$ cat src/rtl/fib_stream_pkg.sv
// Shared types and constants for the Fibonacci stream generator.
// The state encoding, overflow policy selectors and reset seeds live here.
// This keeps the top module and any checker in agreement.
package fib_stream_pkg;

  // Generator FSM states
  typedef enum logic [1:0] {
    ST_IDLE = 2'd0,
    ST_RUN  = 2'd1,
    ST_DONE = 2'd2
  } state_t;

  // Overflow policy selectors for the OVF_MODE parameter
  localparam int unsigned OVF_STOP = 0;
  localparam int unsigned OVF_WRAP = 1;

  // Seeds loaded by the asynchronous reset (classic 0, 1 Fibonacci)
  localparam int unsigned RST_A = 0;
  localparam int unsigned RST_B = 1;

endpackage : fib_stream_pkg

$ cat src/rtl/fib_step.sv
// Combinational Fibonacci step.
// Forms the term after b as a WIDTH+1-bit sum of a and b.
// The overflow flag is sticky along the chain: once any operand's true value
// exceeded WIDTH bits, every later term does too, even if the truncated sum
// happens not to carry.
module fib_step
  import fib_stream_pkg::*;
#(
  parameter int WIDTH = 16
) (
  input  logic [WIDTH-1:0] i_a,
  input  logic [WIDTH-1:0] i_b,
  input  logic             i_a_c,
  input  logic             i_b_c,
  output logic [WIDTH-1:0] o_next_b,
  output logic             o_next_b_c
);

  logic [WIDTH:0] w_sum;

  // Full-width add; the extra bit is the carry out of the WIDTH-bit term
  always_comb begin
    w_sum      = {1'b0, i_a} + {1'b0, i_b};
    o_next_b   = w_sum[WIDTH-1:0];
    o_next_b_c = w_sum[WIDTH] | i_a_c | i_b_c;
  end

endmodule : fib_step

$ cat src/rtl/fib_stream_gen.sv
// Generalised Fibonacci producer with a valid/ready output handshake.
// Register a holds the term on offer and b holds the next one. The a_c/b_c
// bits record that the true value no longer fits in WIDTH bits.
// A term that has been offered is held until accepted, so back-pressure never
// drops or repeats a term. A restart pulse is the only way to withdraw an
// offer.
module fib_stream_gen
  import fib_stream_pkg::*;
#(
  parameter int WIDTH    = 16,
  parameter int IDX_W    = 8,
  parameter int OVF_MODE = 0
) (
  input  logic             clock_1,
  input  logic             reset,
  input  logic             f_en,
  input  logic             restart,
  input  logic [WIDTH-1:0] seed_a,
  input  logic [WIDTH-1:0] seed_b,
  input  logic             f_ready,
  output logic             f_valid,
  output logic [WIDTH-1:0] f_out,
  output logic [IDX_W-1:0] f_index,
  output logic             f_ovf,
  output logic             f_done
);

  // Stop policy: halt before offering the first term that does not fit
  localparam logic STOP_MODE = (OVF_MODE == int'(OVF_STOP)) ? 1'b1 : 1'b0;
  localparam logic [WIDTH-1:0] SEED_A_RST = WIDTH'(RST_A);
  localparam logic [WIDTH-1:0] SEED_B_RST = WIDTH'(RST_B);

  // State registers
  state_t           r_state;
  logic [WIDTH-1:0] r_a;
  logic [WIDTH-1:0] r_b;
  logic             r_a_c;
  logic             r_b_c;
  logic [IDX_W-1:0] r_idx;
  logic             r_valid;
  logic             r_done;
  logic             r_ovf;

  // Next-state values
  state_t           w_state_nxt;
  logic [WIDTH-1:0] w_a_nxt;
  logic [WIDTH-1:0] w_b_nxt;
  logic             w_a_c_nxt;
  logic             w_b_c_nxt;
  logic [IDX_W-1:0] w_idx_nxt;
  logic             w_valid_nxt;
  logic             w_done_nxt;
  logic             w_ovf_nxt;

  // Step outputs and handshake
  logic [WIDTH-1:0] w_step_b;
  logic             w_step_b_c;
  logic             w_accept;

  fib_step #(
    .WIDTH (WIDTH)
  ) u_step (
    .i_a        (r_a),
    .i_b        (r_b),
    .i_a_c      (r_a_c),
    .i_b_c      (r_b_c),
    .o_next_b   (w_step_b),
    .o_next_b_c (w_step_b_c)
  );

  // A transfer happens only when a term is on offer and the consumer takes it
  always_comb begin
    w_accept = r_valid & f_ready;
  end

  // Next-state logic: restart first, then the FSM with its handshake rules
  always_comb begin
    w_state_nxt = r_state;
    w_a_nxt     = r_a;
    w_b_nxt     = r_b;
    w_a_c_nxt   = r_a_c;
    w_b_c_nxt   = r_b_c;
    w_idx_nxt   = r_idx;
    w_ovf_nxt   = r_ovf;

    if (restart) begin
      // Reload from seeds; any pending offer is withdrawn and nothing is counted
      w_state_nxt = ST_IDLE;
      w_a_nxt     = seed_a;
      w_b_nxt     = seed_b;
      w_a_c_nxt   = 1'b0;
      w_b_c_nxt   = 1'b0;
      w_idx_nxt   = {IDX_W{1'b0}};
      w_ovf_nxt   = 1'b0;
    end else begin
      case (r_state)
        ST_IDLE: begin
          if (f_en) begin
            // In stop mode a term that overflowed is never offered
            if (r_a_c && STOP_MODE) begin
              w_state_nxt = ST_DONE;
              w_ovf_nxt   = 1'b1;
            end else begin
              w_state_nxt = ST_RUN;
            end
          end else begin
            w_state_nxt = ST_IDLE;
          end
        end
        ST_RUN: begin
          if (w_accept) begin
            w_a_nxt   = r_b;
            w_a_c_nxt = r_b_c;
            w_b_nxt   = w_step_b;
            w_b_c_nxt = w_step_b_c;
            w_idx_nxt = r_idx + IDX_W'(1);
            // Wrap mode: flag once a truncated term has actually been delivered
            if (r_a_c) begin
              w_ovf_nxt = 1'b1;
            end else begin
              w_ovf_nxt = r_ovf;
            end
            // f_en is only consulted after the accept, never mid-offer
            if (r_b_c && STOP_MODE) begin
              w_state_nxt = ST_DONE;
              w_ovf_nxt   = 1'b1;
            end else if (f_en) begin
              w_state_nxt = ST_RUN;
            end else begin
              w_state_nxt = ST_IDLE;
            end
          end else begin
            w_state_nxt = ST_RUN;
          end
        end
        ST_DONE: begin
          w_state_nxt = ST_DONE;
          w_ovf_nxt   = 1'b1;
        end
        default: begin
          w_state_nxt = ST_IDLE;
        end
      endcase
    end

    w_valid_nxt = (w_state_nxt == ST_RUN)  ? 1'b1 : 1'b0;
    w_done_nxt  = (w_state_nxt == ST_DONE) ? 1'b1 : 1'b0;
  end

  // State and output registers; asynchronous reset to the 0, 1 sequence
  always_ff @(posedge clock_1 or negedge reset) begin
    if (!reset) begin
      r_state <= ST_IDLE;
      r_a     <= SEED_A_RST;
      r_b     <= SEED_B_RST;
      r_a_c   <= 1'b0;
      r_b_c   <= 1'b0;
      r_idx   <= {IDX_W{1'b0}};
      r_valid <= 1'b0;
      r_done  <= 1'b0;
      r_ovf   <= 1'b0;
    end else begin
      r_state <= w_state_nxt;
      r_a     <= w_a_nxt;
      r_b     <= w_b_nxt;
      r_a_c   <= w_a_c_nxt;
      r_b_c   <= w_b_c_nxt;
      r_idx   <= w_idx_nxt;
      r_valid <= w_valid_nxt;
      r_done  <= w_done_nxt;
      r_ovf   <= w_ovf_nxt;
    end
  end

  // Outputs come straight from registers
  always_comb begin
    f_valid = r_valid;
    f_out   = r_a;
    f_index = r_idx;
    f_ovf   = r_ovf;
    f_done  = r_done;
  end

endmodule : fib_stream_gen

$ cat config.mk
export PLATFORM = ihp-sg13g2
export DESIGN_NAME = fib_stream_gen
export DESIGN_NICKNAME = d
export VERILOG_FILES = /design/src/rtl/fib_stream_pkg.sv /design/src/rtl/fib_step.sv /design/src/rtl/fib_stream_gen.sv
export SDC_FILE = /design/constraint.sdc
export NUM_CORES = 1
export LEC_CHECK = 0
export ABC_AREA = 1
export CAP_MARGIN = 20
export CORE_MARGIN = 20
export CORE_UTILIZATION = 35
export CTS_BUF_LIST = sg13g2_buf_2 sg13g2_buf_4 sg13g2_buf_8
export CTS_CLUSTER_DIAMETER = 30
export DETAILED_ROUTE_END_ITERATION = 16
export DONT_BUFFER_PORTS = 1
export PLACE_DENSITY_LB_ADDON = 0.25
export SLEW_MARGIN = 20
export SYNTH_ARGS = -nofsm -noshare
export SYNTH_HDL_FRONTEND = slang
export SYNTH_HIERARCHICAL = 1
export SYNTH_SLANG_ARGS = --single-unit
export TNS_END_PERCENT = 100
$ cat constraint.sdc
create_clock -name clock_1 -period 3 [get_ports clock_1]
set_input_delay 0.15 -clock clock_1 [delete_from_list [all_inputs] [get_ports clock_1]]
set_output_delay 0.15 -clock clock_1 [all_outputs]
set_load 0.01 [all_outputs]
==> results.ini, run 1 <==
[status]
status = completed

[logic_synthesis]
yosys_most_used_dff = dfrbpq_1
ys_types = 24
yosysMostFrequentCell = nand2_1
yosys-top-cells-count = nand2_1, dfrbpq_1, nor2_1, a21oi_1, inv_1
yosysSeqAreaShare = 0.4542
synth.area.top_cells = dfrbpq_1, nand2_1, nor2_1, a21oi_1, o21ai_1
netlist.area_leader.share = 0.4542
ys_ff_latch = 45
synth.avg_cell_area_um2 = 13.91
yosysTopAreaCell = dfrbpq_1
syn-instance-count = 349
synth_area_um2 = 4854
synth_warnings = 4
syn_nets = 386

[power]
ir_drop_uv = 3079
p_leak_nw = 534.1
finalPower_w = 0.001684
p_per_area_nw_per_um2 = 334.7

[sta]
relSlewSlack = 0.8978
tightestPinTransition_ps = 256.2
slew_violations = 0
clock_skew_ps = 8.802
fmax_mhz = 559.4
period_needed_ps = 1788
drv_fanout = 0
setup_slack_ps = 1212
timing.final.crit_share = 0.5959
rsz0062_at_grt = false
setup_viol_count_final = 0
hold_viol = 0
fin_tns_setup_ps = 0

[cts]
clkSinkCount = 45
clk_latency_ps = 240
h-tree-depth = 3
cts_resized = 0
clk_pin_slew_ps = 50
cts_root_buf = buf_4
cts_buffer_depth = 2
cts_tree = done
post-cts-setup-buffers = 0
cts_buffers = 9

[critical_path]
crit_family = simple AND/OR/NAND/NOR gates
critPathMaxFanout = 4
slowest_delay_ps = 260
cp.arrival_ps = 1900
required_ps = 3120
path_cells = nand2_2 > o21ai_1 > nand2_1 > nand2_2 > nand2_2 > nand3_1 > nand3_1 > nand2_2 > nand2_2 > nand2_2 > nand2_2 > nand2_2 > nand2_2 > nand2_2 > nand2_2 > nand2_2 > nand2_2 > nand2_2 > nand2_2 > nand2_2 > nor2b_1 > a21oi_1 > a21oi_1
cp_slowest_cell = dfrbpq_1
crit_path_start_kind = register
cp-end-kind = register
worstSetupPathType = reg -> reg
crit_buf_inv = 0
crit_top_cell = nand2_2

[floorplan]
initial_core_util = 0.3639
taps = 0
dieHeight_um = 157.8
die_area_um2 = 24890
rows = 30
core_area_um2 = 13340
die_w_um = 157.8
io_pins = 64

[final_layout]
antenna_cells = 0
utilization = 0.3773
fillers = 883
layout-drive-gt1-share = 0.09917
multiInputGateArea_um2 = 2366
area_growth_pct = 3.664
nets = 399
seqCellArea_um2 = 2205

[route]
drt_wl_total_um = 9903
drt_iter0_markers = 94
wl_per_cell_um = 27.28
drtPass1Iterations = 4
viasPerCell = 5.920
ant_nets = 0
drcViolationCount = 0
vias = 2149

[hold_path]
hp-class = in -> async

[global_routing]
grt_pass1_wl_um = 15090
grt_pass1_vias = 2169
antenna_found_initial = 0
grt_overflow_total = 0
grtUsageTotal = 0.05554
grt_max_degree = 46

[run]
maxCapViolCount = 0

[placement]
gp_congestion = 0.5160
io_buffers = 0
dp_hpwl_um = 7414
dp_worst_setup_slack_ps = 1197

-- worst reg2reg max path: stages, from the launching register on --
cell and delay, ps:
dfrbpq_1 260, nand2_2 90, o21ai_1 160, nand2_1 90, nand2_2 50, nand2_2 50
nand3_1 60, nand3_1 90, nand2_2 60, nand2_2 60, nand2_2 50, nand2_2 50
nand2_2 40, nand2_2 50, nand2_2 40, nand2_2 50, nand2_2 40, nand2_2 60
nand2_2 50, nand2_2 50, nand2_2 30, nor2b_1 100, a21oi_1 40, a21oi_1 70
-- logic make-up after synthesis --
family / after synthesis / share of synthesized area
buffers and inverters: 42 / 0.05832
and+or+nand+nor: 180 / 0.3110
AOI/OAI and AO/OA: 64 / 0.1226
DFF: 45 / 0.4542
xor gates and xnor gates: 18 / 0.05384
-- where the power goes --
part | switching [W] | internal, W | total, W
clock | 0.000145 | 0.000114 | 0.000259
combinational | 0.000217 | 0.000210 | 0.000427
sequential | 0.0000721 | 0.000926 | 0.000998
-- path summary, 6_finish.rpt --
kind / slack [ps] / end / depth (start not counted) / startpoint
min in group clock_1: 40 / f_valid / 2 / f_en
worst min-delay path: 20 / r_b[14] / 0 / reset
max in group asynchronous: 2540 / f_ovf / 1 / reset
worst min register to register: 330 / f_out[5] / 2 / r_b[5]
worst max-delay path: 1210 / r_b[15] / 23 / f_out[0]
worst max register to register: 1210 / r_b[15] / 23 / f_out[0]
-- metrics by stage --
step | hold slack [ps] | instance area, um2 | instances
2_1_floorplan | 247.0 | 4854 | 349
3_3_place_gp | 239.3 | 4819 | 347
3_5_place_dp | 241.2 | 4819 | 347
4_1_cts | 16.46 | 4999 | 361
5_1_grt | 19.23 | 5031 | 363
6_report | 19.26 | 5031 | 363
-- repair_timing --
action,4_1_cts,5_1_grt
endpoints found under the hold margin,3,1
setup endpoints to repair,0,0
hold buffers,2,2
-- flip-flops by register name, summed over array words and instances (netlist names) --
name and cells:
f_done 1, f_index 8, f_out 16, f_ovf 1, f_valid 1, r_a_c 1, r_b 16, r_b_c 1
-- cell usage in the layout, fill, tap and decap left out --
cell and instances:
nand4_1 1, buf_4 9, nand2b_1 10, nand2_2 20
nor2b_1 9, nand3_1 19, nor2_1 42, a22oi_1 8
dlygate4sd3_1 4, inv_4 2, nand2_1 56, inv_1 30
dfrbpq_1 45, a21oi_1 30, xor2_1 11, xnor2_1 7
and2_1 1, or2_1 10, o21ai_1 26, buf_1 11
nand2b_2 1, nor2b_2 2, nor3_1 7, nor2_2 2
-- routing by layer --
layer	track usage	vias to the layer above	routed length [um]
Metal2	0.1326	942	4998
Metal5	0	-	0
Metal1	-	1183	-
Metal3	0.09374	24	4781
Metal4	0	0	123
-- final cells by class --
cell class | count | area share
Clock buffer | 9 | 0.02596
Clock inverter | 3 | 0.003246
Sequential cell | 45 | 0.4382
Timing Repair Buffer | 15 | 0.02885
Inverter | 29 | 0.03354
Multi-Input combinational cell | 262 | 0.4702
No activity file was read; power rests on OpenSTA's default activity.
==> run 2, diff against run 1 <==
--- a/config.mk
+++ b/config.mk
@@ -5,7 +5,7 @@
 export SDC_FILE = /design/constraint.sdc
 export NUM_CORES = 1
 export LEC_CHECK = 0
-export ABC_AREA = 1
+export ABC_AREA = 0
 export CAP_MARGIN = 20
 export CORE_MARGIN = 20
 export CORE_UTILIZATION = 35
==> constraint.sdc (replaced) <==
create_clock -name clock_1 -period 1.55 [get_ports clock_1]
set_input_delay 0.0775 -clock clock_1 [delete_from_list [all_inputs] [get_ports clock_1]]
set_output_delay 0.0775 -clock clock_1 [all_outputs]
set_load 0.01 [all_outputs]
==> run 2 against run 1 <==
Largest power group unchanged. Power up 95%. Worst setup slack worse by 1200 ps. Clock power up 94%. The flow now finishes with violations (negative hold slack, negative setup slack). Highest routed layer unchanged.
==> results.ini, run 2 <==
[logic_synthesis]
syn-instance-count = 300  ; -14%
yosysMostFrequentCell = mux2_1
ys_ff_latch = 45  ; unchanged
yosys_most_used_dff = dfrbpq_1
synth_area_um2 = 5300  ; +9.2%
netlist.area_leader.share = 0.4160  ; -0.03826
ys_types = 29  ; +21%
syn_nets = 337  ; -13%
yosysSeqAreaShare = 0.4160  ; -0.03826
synth_warnings = 4  ; unchanged
yosys-top-cells-count = mux2_1, dfrbpq_1, nor2_1, xnor2_1, nand2_1
synth.avg_cell_area_um2 = 17.67  ; +27%
synth.area.top_cells = dfrbpq_1, mux2_1, xnor2_1, nor2_1, a21oi_1
yosysTopAreaCell = dfrbpq_1

[global_routing]
grt_max_degree = 48  ; +4.3%
grt_overflow_total = 0  ; unchanged
grt_pass1_wl_um = 16910  ; +12%
grt_pass1_vias = 2503  ; +15%
antenna_found_initial = 0  ; unchanged
grtUsageTotal = 0.05687  ; +0.001325

[cts]
cts_root_buf = buf_4
clkSinkCount = 45  ; unchanged
cts_tree = done
h-tree-depth = 3  ; unchanged
clk_latency_ps = 230  ; about the same
cts_buffers = 9  ; unchanged
clk_pin_slew_ps = 50  ; about the same
cts_buffer_depth = 2  ; unchanged

[route]
drt-metal2-wl_um = 6132  ; +23%
wl_metal3_um = 5163  ; +8.0%
drcViolationCount = 0  ; unchanged
ant_nets = 0  ; unchanged
drt_wl_total_um = 11320  ; +14%
viasPerCell = 5.975  ; +0.93%
wl_metal4_um = 28  ; -77%
drt_iter0_markers = 113  ; +20%
wl_per_cell_um = 28.03  ; +2.7%
vias = 2414  ; +12%
drtPass1Iterations = 4  ; unchanged

[placement]
dp_hpwl_um = 7379  ; -0.47%
io_buffers = 0  ; unchanged
dp.cells = 325  ; -6.3%
gp_congestion = 0.5074  ; -1.7%
placed_cell_area_um2 = 5421  ; +12%
dp_worst_setup_slack_ps = -47.46  ; -1244 ps

[final_layout]
finalNonFillerCells = 404  ; +11%
area_growth_pct = 24.89
seqCellArea_um2 = 2217  ; +0.58%
final_cell_mix = mux2_1, dlygate4sd3_1, buf_1
antenna_cells = 0  ; unchanged
nets = 440  ; +10%
layout-drive-gt1-share = 0.08168  ; -0.01749
postLayoutCellArea_um2 = 6619  ; +32%
final_common_cell = mux2_1
fillers = 855  ; -3.2%
multiInputGateArea_um2 = 2947  ; +25%

[critical_path]
required_ps = 1670  ; -1450 ps
critPathMaxFanout = 3  ; -1
slowest_delay_ps = 200  ; -60 ps
cp_slowest_cell = dfrbpq_2
crit_path_start_kind = register
path_cells = inv_2 > a22oi_1 > o21ai_1 > a21o_1 > a221oi_1 > a221oi_1 > buf_2 > a21oi_2 > o21ai_1 > mux2_1 > nor2b_1
cp.arrival_ps = 1680  ; -220 ps
worstSetupPathType = reg -> reg
cp-end-kind = register

[sta]
whs_ps = -94.65  ; -113.9 ps
fmax_mhz = 638.0  ; +14%
setup_slack_ps = -17.31  ; -1230 ps
hold_viol = 19  ; +19
drv_fanout = 0  ; unchanged
timing.final.crit_share = 1.011  ; +0.4153
slew_violations = 0  ; unchanged
tightestPinTransition_ps = 274.1  ; +17.96 ps
period_needed_ps = 1567  ; -220.3 ps
rsz0062_at_grt = true
relSlewSlack = 0.8907  ; -0.007161
clock_skew_ps = 9.131  ; +0.3280 ps
setup_viol_count_final = 2  ; +2

[run]
maxCapViolCount = 0  ; unchanged

[power]
finalPower_w = 0.003284  ; +95%
ir_drop_uv = 4947  ; +61%
p_per_area_nw_per_um2 = 496.1  ; +48%
p_leak_nw = 528.2  ; -1.1%

[floorplan]
core_area_um2 = 14400  ; +8.0%
initial_core_util = 0.3681  ; +0.004124
rows = 31  ; +3.3%
taps = 0  ; unchanged
dieHeight_um = 163.1  ; +3.4%
io_pins = 64  ; unchanged
die_area_um2 = 26590  ; +6.8%
die_w_um = 163.1  ; +3.4%

[status]
status = finished, violations left
violations = negative hold slack, negative setup slack

[hold_path]
hp-class = in -> reg

## run 2: cell count changes after synthesis, sizes merged, moves of 4 or more
cell	before	now
a21o	0	5
a21oi	30	16
inv	29	10
mux2	0	61
nand2	76	17
nand2b	11	4
nand3	19	10
nor2	44	30
nor2b	11	3
nor4	0	7
o21ai	26	14
or2	10	6
xnor2	7	28
## run 2: cell type report
type / instances / area share
clock inverters: 3 / 0.002467
repair buffers: 102 / 0.1891
multi-input cells: 235 / 0.4452
flip-flops and latches: 45 / 0.3350
inverters: 10 / 0.008498
clock buffers: 9 / 0.01974
## run 2: final timing paths
kind                               from  endpoint  slack, ps  cells after the start
worst max register to register   r_b[0]     r_b_c        -20                     11
worst min-delay path            restart     r_b_c        -90                      1
min in group asynchronous         reset    r_b[9]        480                      2
worst max-delay path             r_b[0]     r_b_c        -20                     11
max in group asynchronous         reset    r_b[0]        640                      3
worst min register to register    r_b_c     r_b_c        450                      2
## run 2: metrics by stage
stage	utilization	TNS, ps
2_1_floorplan	-	0
3_3_place_gp	0.3765	0
3_5_place_dp	0.3765	-47.46
4_1_cts	0.4441	0
5_1_grt	0.4597	-376.8
6_report	0.4597	-17.89
## run 2: logic make-up (layout without fill, tap and decap cells)
| family | Yosys count | count (layout) | share of synthesized area |
|---|---|---|---|
| flops | 45 | 45 | 0.4160 |
| buf+inv | 20 | 124 | 0.03629 |
| xor+xnor | 38 | 38 | 0.1041 |
| compound gates | 44 | 44 | 0.08314 |
| mux | 61 | 61 | 0.2088 |
| simple gates | 92 | 92 | 0.1517 |
## run 2: where the power goes
part	internal (W)	switching [W]
Combinational	0.000530	0.000431
Sequential	0.00172	0.000103
Clock	0.000220	0.000283
## run 2: worst max-delay path: cells and delay by family (launching register included)
family	cells	cell delay [ps]
simple gates	1	80
compound gates	7	900
buf+inv	2	160
mux	1	110
flops	1	200
## run 2: per-layer routing
layer,part of all wire,GRT usage,up-vias
Metal1,-,-,1294
Metal2,0.54,0.1401,1109
Metal3,0.46,0.09274,11
Metal4,0.0025,0,0
Metal5,0,0,-
## run 2: what timing repair did
| action | CTS | global route |
|---|---|---|
| hold endpoints to repair | 90 | 23 |
| pin swaps | 1 | 9 |
| hold buffers | 50 | 5 |
| endpoints found under the setup margin | 2 | 20 |
| gates resized for setup | 0 | 17 |
| setup buffers | 1 | 4 |
==> run 3, diff against run 2 <==
--- a/config.mk
+++ b/config.mk
@@ -7,12 +7,15 @@
 export LEC_CHECK = 0
 export ABC_AREA = 0
 export CAP_MARGIN = 20
+export CELL_PAD_IN_SITES_DETAIL_PLACEMENT = 1
+export CELL_PAD_IN_SITES_GLOBAL_PLACEMENT = 2
 export CORE_MARGIN = 20
 export CORE_UTILIZATION = 35
 export CTS_BUF_LIST = sg13g2_buf_2 sg13g2_buf_4 sg13g2_buf_8
 export CTS_CLUSTER_DIAMETER = 30
 export DETAILED_ROUTE_END_ITERATION = 16
 export DONT_BUFFER_PORTS = 1
+export GPL_TIMING_DRIVEN = 0
 export PLACE_DENSITY_LB_ADDON = 0.25
 export SLEW_MARGIN = 20
 export SYNTH_ARGS = -nofsm -noshare
==> constraint.sdc (replaced) <==
create_clock -name clock_1 -period 1.55 [get_ports clock_1]
set_input_delay 0.31 -clock clock_1 [delete_from_list [all_inputs] [get_ports clock_1]]
set_output_delay 0.31 -clock clock_1 [all_outputs]
set_load 0.01 [all_outputs]
==> run 3 against run 2 <==
The run ends with negative setup slack unresolved. First-iteration DRC count is 35% lower. Clock skew down 3.9 ps. Register-to-register slack got worse by 70 ps. Power down 0.58%. Via count shrank 6.8%. Critical path type unchanged. Largest cell class unchanged.
==> results.ini, run 3 (synthesized netlist as in run 2, its figures left out) <==
[critical_path]
slowest_delay_ps = 200  ; about the same
crit_path_start_kind = register
cp-end-kind = register
required_ps = 1660  ; about the same
crit_buf_inv = 4  ; +2
critPathMaxFanout = 5  ; +2
crit_family = compound AO/OA/AOI/OAI gates
worstSetupPathType = reg -> reg
crit_top_cell = buf_2
path_cells = buf_8 > buf_2 > nor2_1 > nor3_1 > a21o_1 > a221oi_1 > a221oi_1 > buf_2 > buf_2 > xnor2_1 > mux2_1 > mux2_1
cp.arrival_ps = 1750  ; +70 ps
cp_slowest_cell = dfrbpq_2

[final_layout]
area_growth_pct = 11.16
utilization = 0.4091  ; -0.05053
nets = 392  ; -11%
final_common_cell = mux2_1
layout-drive-gt1-share = 0.1461  ; +0.06438
antenna_cells = 0  ; unchanged
final_cell_mix = mux2_1, buf_1, dfrbpq_1

[route]
drt-metal2-wl_um = 6433  ; +4.9%
vias = 2250  ; -6.8%
drt_wl_total_um = 11680  ; +3.2%
wl_metal3_um = 5165  ; about the same
ant_nets = 0  ; unchanged
drtPass1Iterations = 4  ; unchanged
wl_per_cell_um = 32.82  ; +17%
wl_metal4_um = 84  ; +200%
drcViolationCount = 0  ; unchanged
viasPerCell = 6.320  ; +5.8%
drt_iter0_markers = 74  ; -35%

[power]
finalPower_w = 0.003265  ; -0.58%
ir_drop_uv = 6215  ; +26%
p_per_area_nw_per_um2 = 554.1  ; +12%
p_leak_nw = 532.5  ; +0.81%

[global_routing]
grt_pass1_wl_um = 18090  ; +7.0%
grt_pass1_vias = 2498  ; -0.20%
grt_max_degree = 46  ; -4.2%
grt_overflow_total = 0  ; unchanged
antenna_found_initial = 0  ; unchanged
grtUsageTotal = 0.06254  ; +0.005675

[floorplan]
dieHeight_um = 163.1  ; unchanged
io_pins = 64  ; unchanged
die_area_um2 = 26590  ; unchanged
core_area_um2 = 14400  ; unchanged
taps = 0  ; unchanged
die_w_um = 163.1  ; unchanged
rows = 31  ; unchanged
initial_core_util = 0.3681  ; unchanged

[placement]
io_buffers = 0  ; unchanged
dp_hpwl_um = 8484  ; +15%
gp_congestion = 0.5038  ; -0.71%

[sta]
timing.final.crit_share = 1.058  ; +0.04705
drv_fanout = 0  ; unchanged
period_needed_ps = 1640  ; +72.92 ps
relSlewSlack = 0.8609  ; -0.02978
fmax_mhz = 609.7  ; -4.4%
clock_skew_ps = 5.242  ; -3.888 ps
rsz0062_at_grt = true
hold_viol = 0  ; -19
tightestPinTransition_ps = 348.8  ; +74.68 ps
setup_slack_ps = -90.23  ; -72.92 ps
setup_viol_count_final = 6  ; +4
slew_violations = 0  ; unchanged

[run]
maxCapViolCount = 0  ; unchanged

[cts]
h-tree-depth = 3  ; unchanged
cts_buffers = 9  ; unchanged
cts_buffer_depth = 2  ; unchanged
clk_latency_ps = 230  ; about the same
clkSinkCount = 45  ; unchanged
cts_root_buf = buf_4
clk_pin_slew_ps = 50  ; about the same
hold_buffers = 0  ; -100%
cts_tree = done

[status]
status = finished, violations left
violations = negative setup slack

[hold_path]
hp-class = in -> async

-- run 3: cell count changes in the layout (fill, tap and decap cells not counted), moves of 2 or more --
cell and delta:
dlygate4sd3_1 -55, buf_2 +4, buf_8 +4, dfrbpq_1 -4, dfrbpq_2 +4, buf_1 -3
nor2_1 -3, nor2_2 +3, buf_4 +2
-- run 3: per-layer routing --
| metal | up-vias | track usage | share of wire |
|---|---|---|---|
| Metal1 | 1197 | - | - |
| Metal2 | 1039 | 0.1549 | 0.55 |
| Metal3 | 14 | 0.09976 | 0.44 |
| Metal4 | 0 | 0.002068 | 0.0072 |
| Metal5 | - | 0 | 0 |
-- run 3: timing repair --
item	4_1_cts	5_1_grt
resized for setup	23	11
pin swaps	16	14
setup endpoints to repair	11	13
setup buffers	56	9
-- run 3: cell type report --
| type | instances | area [um2] |
|---|---|---|
| fill | 992 | 8508 |
| multi-input combinational | 235 | 2972 |
| sequential | 45 | 2224 |
| timing repair buffer | 44 | 353.8 |
| buffer | 10 | 137.9 |
| clock buffer | 9 | 130.6 |
| inverter | 10 | 56.25 |
| clock inverter | 3 | 16.33 |
-- run 3: path summary, 6_finish.rpt --
| path | from | to | slack [ps] | cells past startpoint |
|---|---|---|---|---|
| worst max-delay path | r_b[8] | r_b[15] | -90 | 12 |
| min in group clock_1 | seed_a[0] | f_out[0] | 180 | 2 |
| max in group asynchronous | reset | r_b[15] | 1340 | 0 |
| worst min register to register | r_b[0] | r_b[0] | 350 | 2 |
| worst min-delay path | reset | f_index[6] | 170 | 0 |
| worst max register to register | r_b[8] | r_b[15] | -90 | 12 |
-- run 3: report_power, final --
| group | internal (W) | total [W] | switching (W) |
|---|---|---|---|
| Clock | 0.000220 | 0.000495 | 0.000275 |
| Sequential | 0.00173 | 0.00188 | 0.000154 |
| Combinational | 0.000499 | 0.000890 | 0.000391 |
| Total | 0.00244 | 0.00326 | 0.000820 |
-- run 3: per-stage QoR --
stage	hold WS (ps)	area (um2)	setup slack, ps	TNS, ps	cells
final	173.9	5891	-90.23	-394.1	356
after detailed placement	344.3	5372	-416.1	-1436	310
after CTS	162.7	5846	-128.9	-654.8	353
after floorplan	310.2	5300	27.56	0	300
after global routing	150.2	5891	-251.8	-1797	356
after global placement	341.6	5300	-366.9	-1272	300
